File: config.mk
export PLATFORM = asap7
export DESIGN_NAME = crossbar_bus_flat
export DESIGN_NICKNAME = d
export VERILOG_FILES = /design/src/rtl/crossbar_bus_pkg.sv /design/src/rtl/crossbar_bus_if.sv /design/src/rtl/crossbar_bus_route_table.sv /design/src/rtl/crossbar_bus.sv /design/src/flat_wrapper.sv
export SDC_FILE = /design/constraint.sdc
export NUM_CORES = 1
export LEC_CHECK = 0
export BUFFER_PORTS_ARGS = -buffer_cell BUFx2_ASAP7_75t_R
export CAP_MARGIN = 20
export CORE_ASPECT_RATIO = 0.7
export CORE_MARGIN = 2
export CORE_UTILIZATION = 52
export CORNER = TC
export CTS_BUF_LIST = BUFx8_ASAP7_75t_R
export DETAILED_ROUTE_END_ITERATION = 12
export GPL_TIMING_DRIVEN = 1
export PLACE_DENSITY = 0.86
export REMOVE_ABC_BUFFERS = 1
export SLEW_MARGIN = 40
export SYNTH_ARGS = -nofsm -noshare
export SYNTH_HDL_FRONTEND = slang
export SYNTH_SLANG_ARGS = --single-unit
File: constraint.sdc
# times in ps, capacitances in fF
create_clock -name clock -period 199 [get_ports clock]
set_clock_uncertainty 10 [all_clocks]
set_input_delay 29.85 -clock clock [delete_from_list [all_inputs] [get_ports clock]]
set_output_delay 29.85 -clock clock [all_outputs]
set_load 0.5 [all_outputs]
File: src/rtl/crossbar_bus_pkg.sv
// crossbar_bus_pkg
//   Shared constants for the crossbar switch: default geometry and the
//   route-table entry encoding.
//   A route entry is {valid, sel[AW-1:0]}; valid sits at bit AW, sel below it.
//   The unsubscribe encoding is the all-zero entry {0, 0}.
package crossbar_bus_pkg;

  localparam int CB_AW = 3;  // signed width of 'from', unsigned width of 'to'
  localparam int CB_N  = 4;  // input lanes
  localparam int CB_M  = 4;  // output lanes
  localparam int CB_W  = 8;  // lane width

  // Valid bit carried by an unsubscribed entry (sel is forced to zero too).
  localparam logic CB_UNSUB_VALID = 1'b0;

endpackage

File: src/rtl/crossbar_bus_if.sv
// crossbar_bus_if
//   Groups the crossbar data lanes, route-table write port and peek port.
//   master: the side that drives lanes and table writes (source / controller)
//   slave : the crossbar itself
//   Signals:
//     in[N*W]     input lanes, lane i = in[i*W +: W]
//     out[M*W]    registered output lanes
//     from        signed source index for put
//     to          destination output index for put
//     put/commit  table write / shadow->active copy, accepted every cycle
//     peek_to     output index to read back
//     peek_sel    registered active source of peek_to
//     peek_valid  registered subscription flag of peek_to
//     pending     uncommitted shadow writes exist
//   Handshake: there is none. put and commit are single-cycle strobes that are
//   always accepted on the edge where they are sampled high; no ready exists.
interface crossbar_bus_if
  import crossbar_bus_pkg::*;
#(
  parameter int AW = CB_AW,
  parameter int N  = CB_N,
  parameter int M  = CB_M,
  parameter int W  = CB_W
);

  logic [N*W-1:0]        in;
  logic [M*W-1:0]        out;
  logic signed [AW-1:0]  from;
  logic [AW-1:0]         to;
  logic                  put;
  logic                  commit;
  logic [AW-1:0]         peek_to;
  logic [AW-1:0]         peek_sel;
  logic                  peek_valid;
  logic                  pending;

  modport master (
    output in, from, to, put, commit, peek_to,
    input  out, peek_sel, peek_valid, pending
  );

  modport slave (
    input  in, from, to, put, commit, peek_to,
    output out, peek_sel, peek_valid, pending
  );

endinterface

File: src/rtl/crossbar_bus_route_table.sv
// crossbar_route_table
//   Double-buffered routing table for the crossbar.
//   Writes (put) land in the shadow table; commit copies shadow to active,
//   including a put in the same cycle. With IMMEDIATE=1 a put also writes the
//   active table directly and pending never rises.
//   Ports:
//     clock, reset        rising-edge clock, synchronous active-high reset
//     from, to, put       table write; to >= M is dropped entirely
//     commit              shadow -> active copy
//     peek_to             read-back index; peek_sel/peek_valid registered,
//                         reading the active table as it was before the edge
//     act_valid, act_sel  active table, flattened, for the data path
//     pending             accepted puts not yet committed
module crossbar_route_table
  import crossbar_bus_pkg::*;
#(
  parameter int AW        = CB_AW,
  parameter int N         = CB_N,
  parameter int M         = CB_M,
  parameter int IMMEDIATE = 0
) (
  input  logic                 clock,
  input  logic                 reset,
  input  logic signed [AW-1:0] from,
  input  logic [AW-1:0]        to,
  input  logic                 put,
  input  logic                 commit,
  input  logic [AW-1:0]        peek_to,
  output logic [M-1:0]         act_valid,
  output logic [M*AW-1:0]      act_sel,
  output logic [AW-1:0]        peek_sel,
  output logic                 peek_valid,
  output logic                 pending
);

  typedef struct packed {
    logic          valid;
    logic [AW-1:0] sel;
  } entry_t;

  entry_t shadow_q [M];
  entry_t active_q [M];
  entry_t shadow_d [M];
  entry_t active_d [M];
  entry_t wr_entry;
  entry_t peek_entry;
  logic   accept;
  logic   from_ok;

  // Compare in AW+1 bits so M = 2^AW and N = 2^(AW-1) fit without wrapping.
  always_comb begin
    accept  = put && ({1'b0, to} < (AW+1)'(M));
    // Negative sources (MSB set) and sources >= N unsubscribe the output.
    from_ok = !from[AW-1] && ({1'b0, from} < (AW+1)'(N));
    if (from_ok) begin
      wr_entry = '{valid: 1'b1, sel: from};
    end else begin
      wr_entry = '{valid: CB_UNSUB_VALID, sel: '0};
    end
  end

  // Next-state tables. The commit copy uses shadow_d, so a put in the same
  // cycle is forwarded into the committed table.
  always_comb begin
    for (int j = 0; j < M; j++) begin
      shadow_d[j] = shadow_q[j];
      active_d[j] = active_q[j];
      if (accept && to == AW'(j)) begin
        shadow_d[j] = wr_entry;
        if (IMMEDIATE != 0) begin
          active_d[j] = wr_entry;
        end
      end
    end
    if (commit) begin
      for (int j = 0; j < M; j++) begin
        active_d[j] = shadow_d[j];
      end
    end
  end

  // Out-of-range peek_to matches no entry and reads back as {0, 0}.
  always_comb begin
    peek_entry = '0;
    for (int j = 0; j < M; j++) begin
      if (peek_to == AW'(j)) begin
        peek_entry = active_q[j];
      end
    end
  end

  always_ff @(posedge clock) begin
    if (reset) begin
      for (int j = 0; j < M; j++) begin
        shadow_q[j] <= '0;
        active_q[j] <= '0;
      end
      peek_sel   <= '0;
      peek_valid <= 1'b0;
      pending    <= 1'b0;
    end else begin
      for (int j = 0; j < M; j++) begin
        shadow_q[j] <= shadow_d[j];
        active_q[j] <= active_d[j];
      end
      peek_sel   <= peek_entry.sel;
      peek_valid <= peek_entry.valid;
      if (IMMEDIATE != 0 || commit) begin
        pending <= 1'b0;
      end else if (accept) begin
        pending <= 1'b1;
      end
    end
  end

  for (genvar j = 0; j < M; j++) begin : g_flat
    assign act_valid[j]            = active_q[j].valid;
    assign act_sel[j*AW +: AW]     = active_q[j].sel;
  end

endmodule

File: src/rtl/crossbar_bus.sv
// crossbar_bus
//   Registered N-input, M-output crossbar of W-bit lanes. Each output lane
//   registers the input lane selected by its active route entry, or IDLE when
//   the output is unsubscribed. Route changes take effect atomically on commit
//   (or immediately with IMMEDIATE=1), so outputs never see a partial table.
//   Ports:
//     clock  rising-edge clock
//     reset  synchronous active-high reset; outputs go to IDLE, tables clear
//     bus    crossbar_bus_if slave modport (lanes, put/commit, peek, pending)
module crossbar_bus
  import crossbar_bus_pkg::*;
#(
  parameter int           AW        = CB_AW,
  parameter int           N         = CB_N,
  parameter int           M         = CB_M,
  parameter int           W         = CB_W,
  parameter logic [W-1:0] IDLE      = '0,
  parameter int           IMMEDIATE = 0
) (
  input  logic          clock,
  input  logic          reset,
  crossbar_bus_if.slave bus
);

  logic [M-1:0]    act_valid;
  logic [M*AW-1:0] act_sel;
  logic [M*W-1:0]  out_d;
  logic [M*W-1:0]  out_q;

  crossbar_route_table #(
    .AW        (AW),
    .N         (N),
    .M         (M),
    .IMMEDIATE (IMMEDIATE)
  ) u_table (
    .clock      (clock),
    .reset      (reset),
    .from       (bus.from),
    .to         (bus.to),
    .put        (bus.put),
    .commit     (bus.commit),
    .peek_to    (bus.peek_to),
    .act_valid  (act_valid),
    .act_sel    (act_sel),
    .peek_sel   (bus.peek_sel),
    .peek_valid (bus.peek_valid),
    .pending    (bus.pending)
  );

  // The table only ever stores sel < N with valid=1, so the compare loop
  // always finds exactly one lane for a subscribed output.
  always_comb begin
    out_d = '0;
    for (int j = 0; j < M; j++) begin
      out_d[j*W +: W] = IDLE;
      if (act_valid[j]) begin
        for (int i = 0; i < N; i++) begin
          if (act_sel[j*AW +: AW] == AW'(i)) begin
            out_d[j*W +: W] = bus.in[i*W +: W];
          end
        end
      end
    end
  end

  always_ff @(posedge clock) begin
    if (reset) begin
      for (int j = 0; j < M; j++) begin
        out_q[j*W +: W] <= IDLE;
      end
    end else begin
      out_q <= out_d;
    end
  end

  assign bus.out = out_q;

endmodule
File: src/flat_wrapper.sv
// flat-port wrapper written by rule: the top's interface ports become plain ports
module crossbar_bus_flat import crossbar_bus_pkg::*;
#(
  parameter int           AW        = CB_AW,
  parameter int           N         = CB_N,
  parameter int           M         = CB_M,
  parameter int           W         = CB_W,
  parameter logic [W-1:0] IDLE      = '0,
  parameter int           IMMEDIATE = 0
)
  (clock, reset, bus_in, bus_from, bus_to, bus_put, bus_commit, bus_peek_to, bus_out, bus_peek_sel, bus_peek_valid, bus_pending);
  crossbar_bus_if #(.AW(AW), .N(N), .M(M), .W(W)) bus_i ();
  input  logic clock;
  input  logic reset;
  input wire logic [$bits(bus_i.in)-1:0] bus_in;
  input wire logic [$bits(bus_i.from)-1:0] bus_from;
  input wire logic [$bits(bus_i.to)-1:0] bus_to;
  input wire logic [$bits(bus_i.put)-1:0] bus_put;
  input wire logic [$bits(bus_i.commit)-1:0] bus_commit;
  input wire logic [$bits(bus_i.peek_to)-1:0] bus_peek_to;
  output wire logic [$bits(bus_i.out)-1:0] bus_out;
  output wire logic [$bits(bus_i.peek_sel)-1:0] bus_peek_sel;
  output wire logic [$bits(bus_i.peek_valid)-1:0] bus_peek_valid;
  output wire logic [$bits(bus_i.pending)-1:0] bus_pending;
  assign bus_i.in = bus_in;
  assign bus_i.from = bus_from;
  assign bus_i.to = bus_to;
  assign bus_i.put = bus_put;
  assign bus_i.commit = bus_commit;
  assign bus_i.peek_to = bus_peek_to;
  assign bus_out = bus_i.out;
  assign bus_peek_sel = bus_i.peek_sel;
  assign bus_peek_valid = bus_i.peek_valid;
  assign bus_pending = bus_i.pending;
  crossbar_bus #(.AW(AW), .N(N), .M(M), .W(W), .IDLE(IDLE), .IMMEDIATE(IMMEDIATE)) u_core (.clock(clock), .reset(reset), .bus(bus_i));
endmodule
==> results.py, run 1 <==
metrics = {
    "worst_setup_path": {
        "r2r_cells": 5,
        "r2r_end": "u_core.bus.out[22]",
        "end_kind": "register",
        "critPathKind": "register to register",
        "cp.required_ps": 241,
        "crit_fanout": 5,
        "startpoint": "u_core.u_table.active_q[2][0]",
        "start_kind": "register",
        "r2r-start": "u_core.u_table.active_q[2][0]",
        "rrSetupSlack_ps": -11,
        "arrival_ps": 252,
    },
    "floorplan": {
        "io_pins": 82,
        "core-area_um2": 102,
        "dieArea_um2": 204,
        "start_util_pct": 53.6,
        "die_h_um": 12.6,
        "die_w_um": 16.2,
        "row_count": 31,
    },
    "finish": {
        "drive_gt1_share_pct": 49.4,
        "fin_area_um2": 67.2,
        "finalNetCount": 609,
        "num_antenna_cells": 0,
        "fill_cells": 508,
        "synthToLayoutAreaGrowth_pct": 23.4,
        "layout_common_cells": "BUFx2, DFFHQNx1, INVx1",
        "final_common_cell": "BUFx2",
    },
    "detailed_routing": {
        "wl_per_cell_um": 2.27,
        "drtIter0Drc": 164,
        "vias": 4693,
        "top_layer_used": "M6",
        "wl_m2_um": 505,
        "viasPerCell": 7.46,
        "drcViolationCount": 0,
        "dr_wl_m4_um": 233,
        "ant_nets": 0,
        "wl_m3_um": 605,
        "dr.pass1.iters": 4,
        "wl_um": 1430,
    },
    "timing": {
        "timing.final.ws_setup_ps": -11.0,
        "period_minus_slack_ps": 210,
        "rsz0062_at_grt": "true",
        "fmax_mhz": 4760,
        "max_slew_margin_pct": 73.6,
        "worstMarginPinSlew_ps": 84.4,
        "finalHoldViolCount": 0,
        "setup_viol": 11,
        "fin_tns_setup_ps": -68.3,
        "maxSlewViolCount": 0,
        "fin_crit_sh_pct": 106,
    },
    "clock_network": {
        "clk_latency_ps": 54,
        "cts_buffer_depth": 2,
        "cts.clk_slew.worst_paths_ps": 16,
        "cts_buffers": 9,
        "cts.htree.levels": 3,
        "cts-root-buf": "BUFx8",
        "cts_sinks": 69,
        "cts_tree": "done",
    },
    "hold_path": {
        "min_path_type": "primary input to register",
        "hold_path_depth": 3,
        "hold_path_end": "u_core.u_table.active_q[3][2]",
        "holdCritStartpoint": "reset",
    },
    "power_and_ir_drop": {
        "p_total_uw": 941,
        "cellPowerDensity_nw_per_um2": 14000,
        "vdd_ir_drop_max_v": 0.00436,
        "p_leak_uw": 0.0646,
    },
    "global_route": {
        "grt-ovfl-total": 0,
        "grt_max_degree": 18,
        "grt_usage_pct": 8.31,
        "grt_pass1_wl_um": 2200,
        "grt_pass1_vias": 4300,
    },
    "placement": {
        "io_buffers": 81,
        "hpwl_um": 1110,
        "routabilityCongestion": 0.630,
        "dpl_cell_area_um2": 63.7,
        "post-place-ws_ps": -11.6,
    },
    "logic_synthesis": {
        "syn_area_um2": 54.5,
        "synth-seq-cells": 69,
        "syn_area_per_cell_um2": 0.120,
        "yosysSeqAreaShare_pct": 36.9,
        "netlist_instances": 454,
        "yosysUniqueCellTypes": 28,
        "yosys_warnings": 1,
    },
    "run": {
        "cap_violations": 0,
    },
    "status": {
        "status": "complete, but fails checks",
        "failed_checks": "setup timing",
    },
}
state kept, by name (all words and copies together) (netlist names):
register / cells
u_core.bus.out: 32
u_core.u_table.active_q: 16
u_core.u_table.shadow_q: 16
u_core.u_table.peek_sel: 3
u_core.u_table.peek_valid: 1
u_core.u_table.pending: 1
timing repair:
action | CTS | global route
endpoints found under the hold margin | 3 | 0
pin swaps | 5 | 9
resized for setup | 7 | 15
endpoints found under the setup margin | 12 | 28
hold buffers | 3 | 0
setup buffers | 3 | 3
worst max path at each step:
stage / cells past startpoint / to
5_1_grt: 5 / u_core.bus.out[22]
6_report: 5 / u_core.bus.out[22]
3_5_place_dp: 5 / u_core.bus.out[22]
3_3_place_gp: 5 / u_core.bus.out[22]
2_1_floorplan: 4 / u_core.bus.out[11]
4_1_cts: 5 / u_core.bus.out[22]
metal layers:
metal | vias up | global-route usage (%)
M1 | 1803 | -
M2 | 2380 | 18.7
M3 | 424 | 14.5
M4 | 82 | 4.46
M5 | 4 | 3.25
M6 | 0 | 0
M7 | - | 0
cells by family (layout without fill, tap and decap cells):
kind of cell	count (synthesis)	in the layout	synth area share, %
buffers and inverters	94	207	9.07
AOI/OAI and AO/OA	145	145	29.4
and+or+nand+nor	146	146	24.6
DFF	69	69	36.9
worst max-delay path, cell delays in order (launching register included):
cell      delay (ps)
DFFHQNx1          61
BUFx6f            27
AND2x4            20
AO22x2            25
AO222x2           43
AND2x4            20
area by class of cell:
type	count	area [µm²]	share of cell area, %
Inverter	70	3.16	4.71
Tap cell	62	1.81	2.69
Clock buffer	11	1.92	2.86
Multi-Input combinational cell	291	30.0	44.6
Timing Repair Buffer	123	10.0	14.9
Clock inverter	3	0.160	0.239
Sequential cell	69	20.1	30.0
cell usage after synthesis:
library cell / instances / area share [%]
OA21x2: 31 / 5.8
INVx2: 6 / 0.64
NAND2x1: 16 / 2.6
OAI21x1: 3 / 0.64
AND3x1: 19 / 3.1
OR3x1: 8 / 1.3
OR2x2: 6 / 0.96
AO221x1: 2 / 0.54
OR4x1: 2 / 0.37
NAND3x1: 2 / 0.59
AND4x1: 8 / 1.5
AND2x2: 59 / 9.5
AO222x2: 3 / 0.96
NOR2x1: 16 / 2.6
AO21x1: 39 / 6.3
DFFHQNx1: 69 / 37
OR5x1: 4 / 0.86
BUFx2: 21 / 2.8
AO22x1: 17 / 4.1
AND2x4: 1 / 0.27
AND4x2: 3 / 0.64
OA211x2: 18 / 3.9
AOI211x1: 4 / 1.3
INVx1: 64 / 5.1
OR4x2: 2 / 0.43
AO32x1: 23 / 4.9
AOI21x1: 5 / 1.1
BUFx3: 3 / 0.48
stage by stage:
step,util [%],hold WS [ps],instances
6_report,66.1,10.5,629
5_1_grt,66.1,10.4,629
4_1_cts,65.5,9.70,626
3_5_place_dp,62.6,51.4,606
3_3_place_gp,62.6,49.7,606
2_1_floorplan,-,14.6,430
report_power, final:
group | leakage, µW | switching (µW) | internal, µW
registers | 0.0153 | 6.04 | 424
logic | 0.0465 | 84.1 | 96.0
clock network | 0.00275 | 142 | 190
Power figures use the tool's default switching activity.
==> inputs of run 2 (changes only) <==
--- a/config.mk
+++ b/config.mk
@@ -5,6 +5,7 @@
 export SDC_FILE = /design/constraint.sdc
 export NUM_CORES = 1
 export LEC_CHECK = 0
+export ABC_AREA = 1
 export BUFFER_PORTS_ARGS = -buffer_cell BUFx2_ASAP7_75t_R
 export CAP_MARGIN = 20
 export CORE_ASPECT_RATIO = 0.7
==> results.py, run 2 <==
metrics = {
    "status": {
        "status": "finished clean",
    },
    "global_route": {
        "grt_pass1_vias": 3984,
        "grt_max_degree": 17,
        "grt_usage_pct": 7.90,
        "grt_pass1_wl_um": 2070,
        "grt-ovfl-total": 0,
    },
    "logic_synthesis": {
        "synth_comb_area_leader": "compound AO/OA/AOI/OAI gates",
        "yosysSeqAreaShare_pct": 36.4,
        "synth-xor-area-share_pct": 0,
        "synth-main-ff-cell": "DFFHQNx1",
        "yosys-top-cells-area": "DFFHQNx1, AOI22x1, AOI21x1",
        "synth.most_common_cell": "AOI22x1",
        "synth.top_cells.by_count": "AOI22x1, DFFHQNx1, AOI21x1, INVx1, AND3x1",
        "syn_area_per_cell_um2": 0.136,
        "synth-seq-cells": 69,
        "syn_area_um2": 55.2,
        "yosys_warnings": 1,
        "synth_top_area_share_pct": 36.4,
        "yosysUniqueCellTypes": 22,
        "synth_largest_area_cell": "DFFHQNx1",
        "synth_compound_area_share_pct": 37.5,
        "synthAdderAreaFrac_pct": 0,
        "synth-simple-area-share_pct": 14.3,
        "synthArstFlopShare_pct": 0,
        "netlist_instances": 405,
    },
    "finish": {
        "finish.utilization_pct": 66.7,
        "seqCellArea_um2": 20.1,
        "fill_cells": 461,
        "largest_reg_flops": 32,
        "drive_gt1_share_pct": 36.8,
        "final_common_cell": "BUFx2",
        "layout_common_cells": "BUFx2, AOI22x1, DFFHQNx1",
        "synthToLayoutAreaGrowth_pct": 23.9,
        "finalNetCount": 573,
        "multi_input_area_um2": 28.6,
        "num_antenna_cells": 0,
    },
    "power_and_ir_drop": {
        "p_switching_uw": 240,
        "power.share.clock_pct": 38.0,
        "internal_power_uw": 652,
        "pwr-share-comb_pct": 14.8,
        "p_leak_uw": 0.0650,
        "sequentialPowerShare_pct": 47.2,
        "p_total_uw": 893,
        "p_sw_share_pct": 26.9,
        "cellPowerDensity_nw_per_um2": 13000,
        "vdd_ir_drop_max_v": 0.00446,
    },
    "run": {
        "cap_violations": 0,
    },
    "placement": {
        "routabilityCongestion": 0.569,
        "io_buffers": 81,
        "hpwl_um": 1020,
    },
    "worst_setup_path": {
        "r2r_cells": 5,
        "start_kind": "register",
        "cp.required_ps": 226,
        "startpoint": "u_core.u_table.active_q[3][0]",
        "end_kind": "register",
        "r2r_end": "u_core.bus.out[24]",
        "critPathSlowestCell": "DFFHQNx1",
        "crit_fanout": 8,
        "rrSetupSlack_ps": 7,
        "cp_cell_sequence": "INVx1 > AND3x1 > BUFx6f > AOI22x1 > AOI21x1",
        "critPathKind": "register to register",
        "cp-endpoint": "u_core.bus.out[24]",
        "arrival_ps": 219,
        "r2r-start": "u_core.u_table.active_q[3][0]",
        "slowest_delay_ps": 59,
    },
    "clock_network": {
        "cts_buffer_depth": 2,
        "cts_setup_buffers": 0,
        "cts_resized": 0,
        "cts.clk_slew.worst_paths_ps": 15,
        "clk_latency_ps": 53,
        "cts-root-buf": "BUFx8",
        "cts_sinks": 69,
        "cts_buffers": 9,
        "cts.htree.levels": 3,
        "cts_tree": "done",
    },
    "floorplan": {
        "die_w_um": 16.3,
        "row_count": 31,
        "die_h_um": 12.6,
        "io_pins": 82,
        "start_util_pct": 53.8,
        "core-area_um2": 103,
        "dieArea_um2": 206,
    },
    "detailed_routing": {
        "vias": 4245,
        "wl_um": 1310,
        "drtIter0Drc": 60,
        "dr.pass1.iters": 4,
        "drcViolationCount": 0,
        "viasPerCell": 7.13,
        "wl_per_cell_um": 2.21,
        "ant_nets": 0,
    },
    "timing": {
        "fin_crit_sh_pct": 96.6,
        "period_minus_slack_ps": 192,
        "max_slew_margin_pct": 76.6,
        "finalHoldViolCount": 0,
        "fmax_mhz": 5200,
        "worstMarginPinSlew_ps": 74.8,
        "rsz0062_at_grt": "false",
        "maxSlewViolCount": 0,
        "setup_viol": 0,
    },
    "hold_path": {
        "min_path_type": "primary input to register",
    },
}
==> run 2: changes by cell type after synthesis, moves of 18 or more <==
cell,before,now
AO21x1,39,0
AO32x1,23,0
AND2x2,59,4
OA211x2,18,0
OA21x2,31,12
AOI21x1,5,65
AOI22x1,0,72
==> run 2: logic make-up (layout without fill, tap and decap cells) <==
group,Yosys count,in the layout
flops,69,69
compound gates,161,161
buf+inv,107,235
simple gates,68,68
==> run 2: critical path: cells and delay by family, from the launching register on <==
family	cells	cell delay (ps)
flops	1	59
compound gates	2	29
simple gates	1	30
buf+inv	2	46
==> run 2: final cells by class <==
class | count | area share, %
inverters | 71 | 4.71
clock inverters | 6 | 0.660
multi-input cells | 229 | 41.8
repair buffers | 148 | 18.2
flip-flops and latches | 69 | 29.4
clock buffers | 10 | 2.56
well taps | 62 | 2.64
==> run 2: per-stage QoR <==
stage | instances | TNS, ps | hold slack [ps] | worst slack, ps | area, µm²
detailed placement | 547 | 0 | 44.1 | 5.28 | 63.9
CTS | 595 | 0 | 0.302 | 8.93 | 68.4
global placement | 547 | 0 | 44.3 | 9.66 | 63.9
global route | 595 | 0 | 0.137 | 3.54 | 68.4
finish | 595 | 0 | 1.07 | 6.81 | 68.4
floorplan | 369 | -146 | 14.6 | -6.08 | 52.0
==> run 2: what timing repair did <==
action                                  4_1_cts  5_1_grt
hold buffers                                 32        0
endpoints found under the setup margin        0        0
endpoints found under the hold margin        32        0
==> run 2: per-layer routing <==
metal / vias to the layer above / global-route usage (%) / wire length [µm]
M7: - / 0 / 0
M6: 0 / 0 / 0
M5: 0 / 3.22 / 74
M4: 64 / 3.29 / 175
M3: 341 / 14.5 / 604
M2: 2213 / 17.7 / 460
M1: 1627 / - / -
==> run 2: worst min path at each step <==
stage,endpoint,start,depth (start not counted),slack [ps]
floorplan,u_core.u_table.active_q[0][0],reset,1,15
global placement,u_core.u_table.pending,u_core.u_table.pending,1,44
detailed placement,u_core.u_table.pending,u_core.u_table.pending,1,44
CTS,u_core.u_table.pending,bus_to[2],4,0.3
global route,u_core.u_table.pending,bus_to[2],4,0.1
finish,u_core.u_table.pending,bus_to[2],4,1
==> run 2: power groups by stage <==
stage	clock, µW	combinational, µW	sequential (µW)
3_3_place_gp	0	118	435
5_1_grt	358	137	421
2_1_floorplan	0	57.2	435
3_5_place_dp	0	120	435
4_1_cts	342	131	422
6_report	339	132	422
==> inputs of run 3 (changes only) <==
--- a/config.mk
+++ b/config.mk
@@ -10,14 +10,16 @@
 export CAP_MARGIN = 20
 export CORE_ASPECT_RATIO = 0.7
 export CORE_MARGIN = 2
-export CORE_UTILIZATION = 52
+export CORE_UTILIZATION = 54
 export CORNER = TC
 export CTS_BUF_LIST = BUFx8_ASAP7_75t_R
 export DETAILED_ROUTE_END_ITERATION = 12
 export GPL_TIMING_DRIVEN = 1
-export PLACE_DENSITY = 0.86
+export PLACE_DENSITY = 0.87
 export REMOVE_ABC_BUFFERS = 1
 export SLEW_MARGIN = 40
 export SYNTH_ARGS = -nofsm -noshare
 export SYNTH_HDL_FRONTEND = slang
+export SYNTH_HIERARCHICAL = 1
+export SYNTH_MINIMUM_KEEP_SIZE = 0
 export SYNTH_SLANG_ARGS = --single-unit
==> results.py, run 3 <==
metrics = {
    "detailed_routing": {
        "drtIter0Drc": 88,
        "viasPerCell": 6.71,
        "vias": 5157,
        "dr_wl_m4_um": 227,
        "drcViolationCount": 0,
        "wl_m3_um": 710,
        "wl_m2_um": 600,
        "wl_um": 1630,
        "dr.pass1.iters": 2,
        "ant_nets": 0,
        "wl_per_cell_um": 2.12,
    },
    "finish": {
        "num_antenna_cells": 0,
        "synthToLayoutAreaGrowth_pct": 22.2,
        "drive_gt1_share_pct": 34.4,
        "largest_reg_flops": 32,
        "final_common_cell": "NOR2x1",
        "finish.utilization_pct": 68.2,
        "layout_common_cells": "NOR2x1, BUFx2, INVx1",
        "finalNetCount": 740,
        "fin_area_um2": 83.9,
    },
    "global_route": {
        "busiest_layer": "M2",
        "grt-ovfl-total": 0,
        "grt_usage_pct": 8.20,
        "grt_pass1_vias": 4773,
        "m2_usage_pct": 19.4,
        "m3_usage_pct": 14.3,
        "use_m4_pct": 3.22,
        "grt_pass1_wl_um": 2450,
        "grt_max_degree": 15,
    },
    "timing": {
        "max_slew_margin_pct": 65.2,
        "finalHoldViolCount": 0,
        "holdWs_ps": 2.22,
        "worstMarginPinSlew_ps": 111,
        "setup_viol": 8,
        "fin_tns_setup_ps": -23.6,
        "rsz0062_at_grt": "true",
        "fin_crit_sh_pct": 104,
        "period_minus_slack_ps": 206,
        "maxSlewViolCount": 0,
        "timing.final.ws_setup_ps": -7.07,
        "fmax_mhz": 4850,
    },
    "hold_path": {
        "min_path_type": "primary input to register",
    },
    "worst_setup_path": {
        "critPathSlowestCell": "DFFHQNx1",
        "crit_family": "flip-flops",
        "cp.required_ps": 224,
        "crit_fanout": 8,
        "end_kind": "register",
        "critPathKind": "register to register",
        "path_buf_inv": 2,
        "cp.depth": 6,
        "cp-endpoint": "u_core/bus.out[23]",
        "startpoint": "u_core/u_table/active_q[2][0]",
        "r2r-start": "u_core/u_table/active_q[2][0]",
        "worst_path_most_repeated_cell": "NOR2x1",
        "arrival_ps": 231,
        "rrSetupSlack_ps": -7,
        "r2r_end": "u_core/bus.out[23]",
        "slowest_delay_ps": 57,
        "r2r_cells": 6,
        "cp_cell_sequence": "INVx2 > BUFx6f > NAND3x2 > NOR2x1 > NOR2x1 > AOI21x1",
        "start_kind": "register",
    },
    "floorplan": {
        "dieArea_um2": 235,
        "row_count": 34,
        "core-area_um2": 123,
        "die_h_um": 13.4,
        "start_util_pct": 55.8,
        "die_w_um": 17.5,
        "io_pins": 82,
    },
    "status": {
        "failed_checks": "setup timing",
        "status": "complete, but fails checks",
    },
    "logic_synthesis": {
        "synth.top_cells.by_count": "NOR2x1, INVx1, DFFHQNx1, AOI21x1, NOR3x1",
        "synth.most_common_cell": "NOR2x1",
        "yosysSeqAreaShare_pct": 29.3,
        "yosys-top-cells-area": "DFFHQNx1, NOR2x1, AOI21x1",
        "synth-seq-cells": 69,
        "synth_top_area_share_pct": 29.3,
        "netlist_instances": 560,
        "syn_area_um2": 68.6,
        "yosysUniqueCellTypes": 25,
        "syn_area_per_cell_um2": 0.123,
        "yosys_warnings": 34,
        "synth_largest_area_cell": "DFFHQNx1",
        "synthArstFlopShare_pct": 0,
        "synth-main-ff-cell": "DFFHQNx1",
    },
    "placement": {
        "routabilityCongestion": 0.617,
        "dpl_cell_area_um2": 79.4,
        "io_buffers": 81,
        "hpwl_um": 1280,
    },
    "clock_network": {
        "cts-root-buf": "BUFx8",
        "cts_buffer_depth": 2,
        "cts.htree.levels": 3,
        "cts_buffers": 9,
        "cts_sinks": 69,
        "clk_latency_ps": 54,
        "cts.clk_slew.worst_paths_ps": 16,
        "cts_tree": "done",
    },
    "run": {
        "cap_violations": 0,
    },
    "power_and_ir_drop": {
        "p_leak_uw": 0.0783,
        "p_total_uw": 939,
        "cellPowerDensity_nw_per_um2": 11200,
        "vdd_ir_drop_max_v": 0.00375,
    },
}
## run 3: cell types whose count changed after synthesis, sizes merged, moves of 16 or more
cell / delta
NOR2: +148
AOI22: -64
INV: +38
NOR3: +32
NAND3: +19
AND3: -16
BUF: -16
## run 3: final cells by class
type                    instances  area (µm²)
flip-flops and latches         69        20.1
well taps                      68        1.98
repair buffers                144        12.5
clock inverters                 4       0.262
multi-input cells             362        41.5
inverters                     109        5.41
clock buffers                  12        2.10
fillers                       566        39.0
## run 3: tightest hold or removal path, delay by kind of cell
| family | cells | cell delay [ps] |
|---|---|---|
| buffers and inverters | 2 | 23 |
| AO/OA/AOI/OAI | 1 | 11 |
| AND/OR/NAND/NOR | 1 | 14 |
## run 3: cells by family after synthesis
logic type / after synthesis / share of synthesized area, %
buf+inv: 129 / 10.4
compound gates: 94 / 16.1
simple gates: 268 / 44.3
flops: 69 / 29.3
## run 3: timing repair
| item | 4_1_cts | 5_1_grt |
|---|---|---|
| setup endpoints to repair | 31 | 30 |
| setup buffers | 0 | 16 |
| pin swaps | 6 | 20 |
| resized for setup | 12 | 6 |
| hold buffers | 1 | 1 |
| gates cloned | 0 | 0 |
| hold endpoints to repair | 2 | 1 |
## run 3: power by group
part	internal [µW]	switching, µW
clock	210	153
combinational	52.9	102
sequential	419	2.03
total	681	257
## run 3: how the worst min path moves through the flow
stage	from	end	slack, ps	depth (start not counted)
2_1_floorplan	reset	u_core/u_table/active_q[0][0]	15	1
3_3_place_gp	u_core/u_table/pending	u_core/u_table/pending	43	1
3_5_place_dp	u_core/u_table/pending	u_core/u_table/pending	45	1
4_1_cts	bus_put	u_core/u_table/pending	0.09	3
5_1_grt	bus_to[2]	u_core/u_table/pending	1	4
6_report	bus_to[2]	u_core/u_table/pending	2	4
## run 3: metrics by stage
stage / setup WS, ps / std cells
3_3_place_gp: -3.71 / 734
6_report: -7.07 / 768
3_5_place_dp: -7.59 / 734
2_1_floorplan: -64.5 / 540
4_1_cts: 0.158 / 751
5_1_grt: -9.10 / 768
## run 3: metal layers
layer  share of wire [%]  vias up
M1                     -     1993
M5                   5.4        0
M3                    44      411
M2                    37     2684
M6                     0        0
M4                    14       69
M7                     0        -
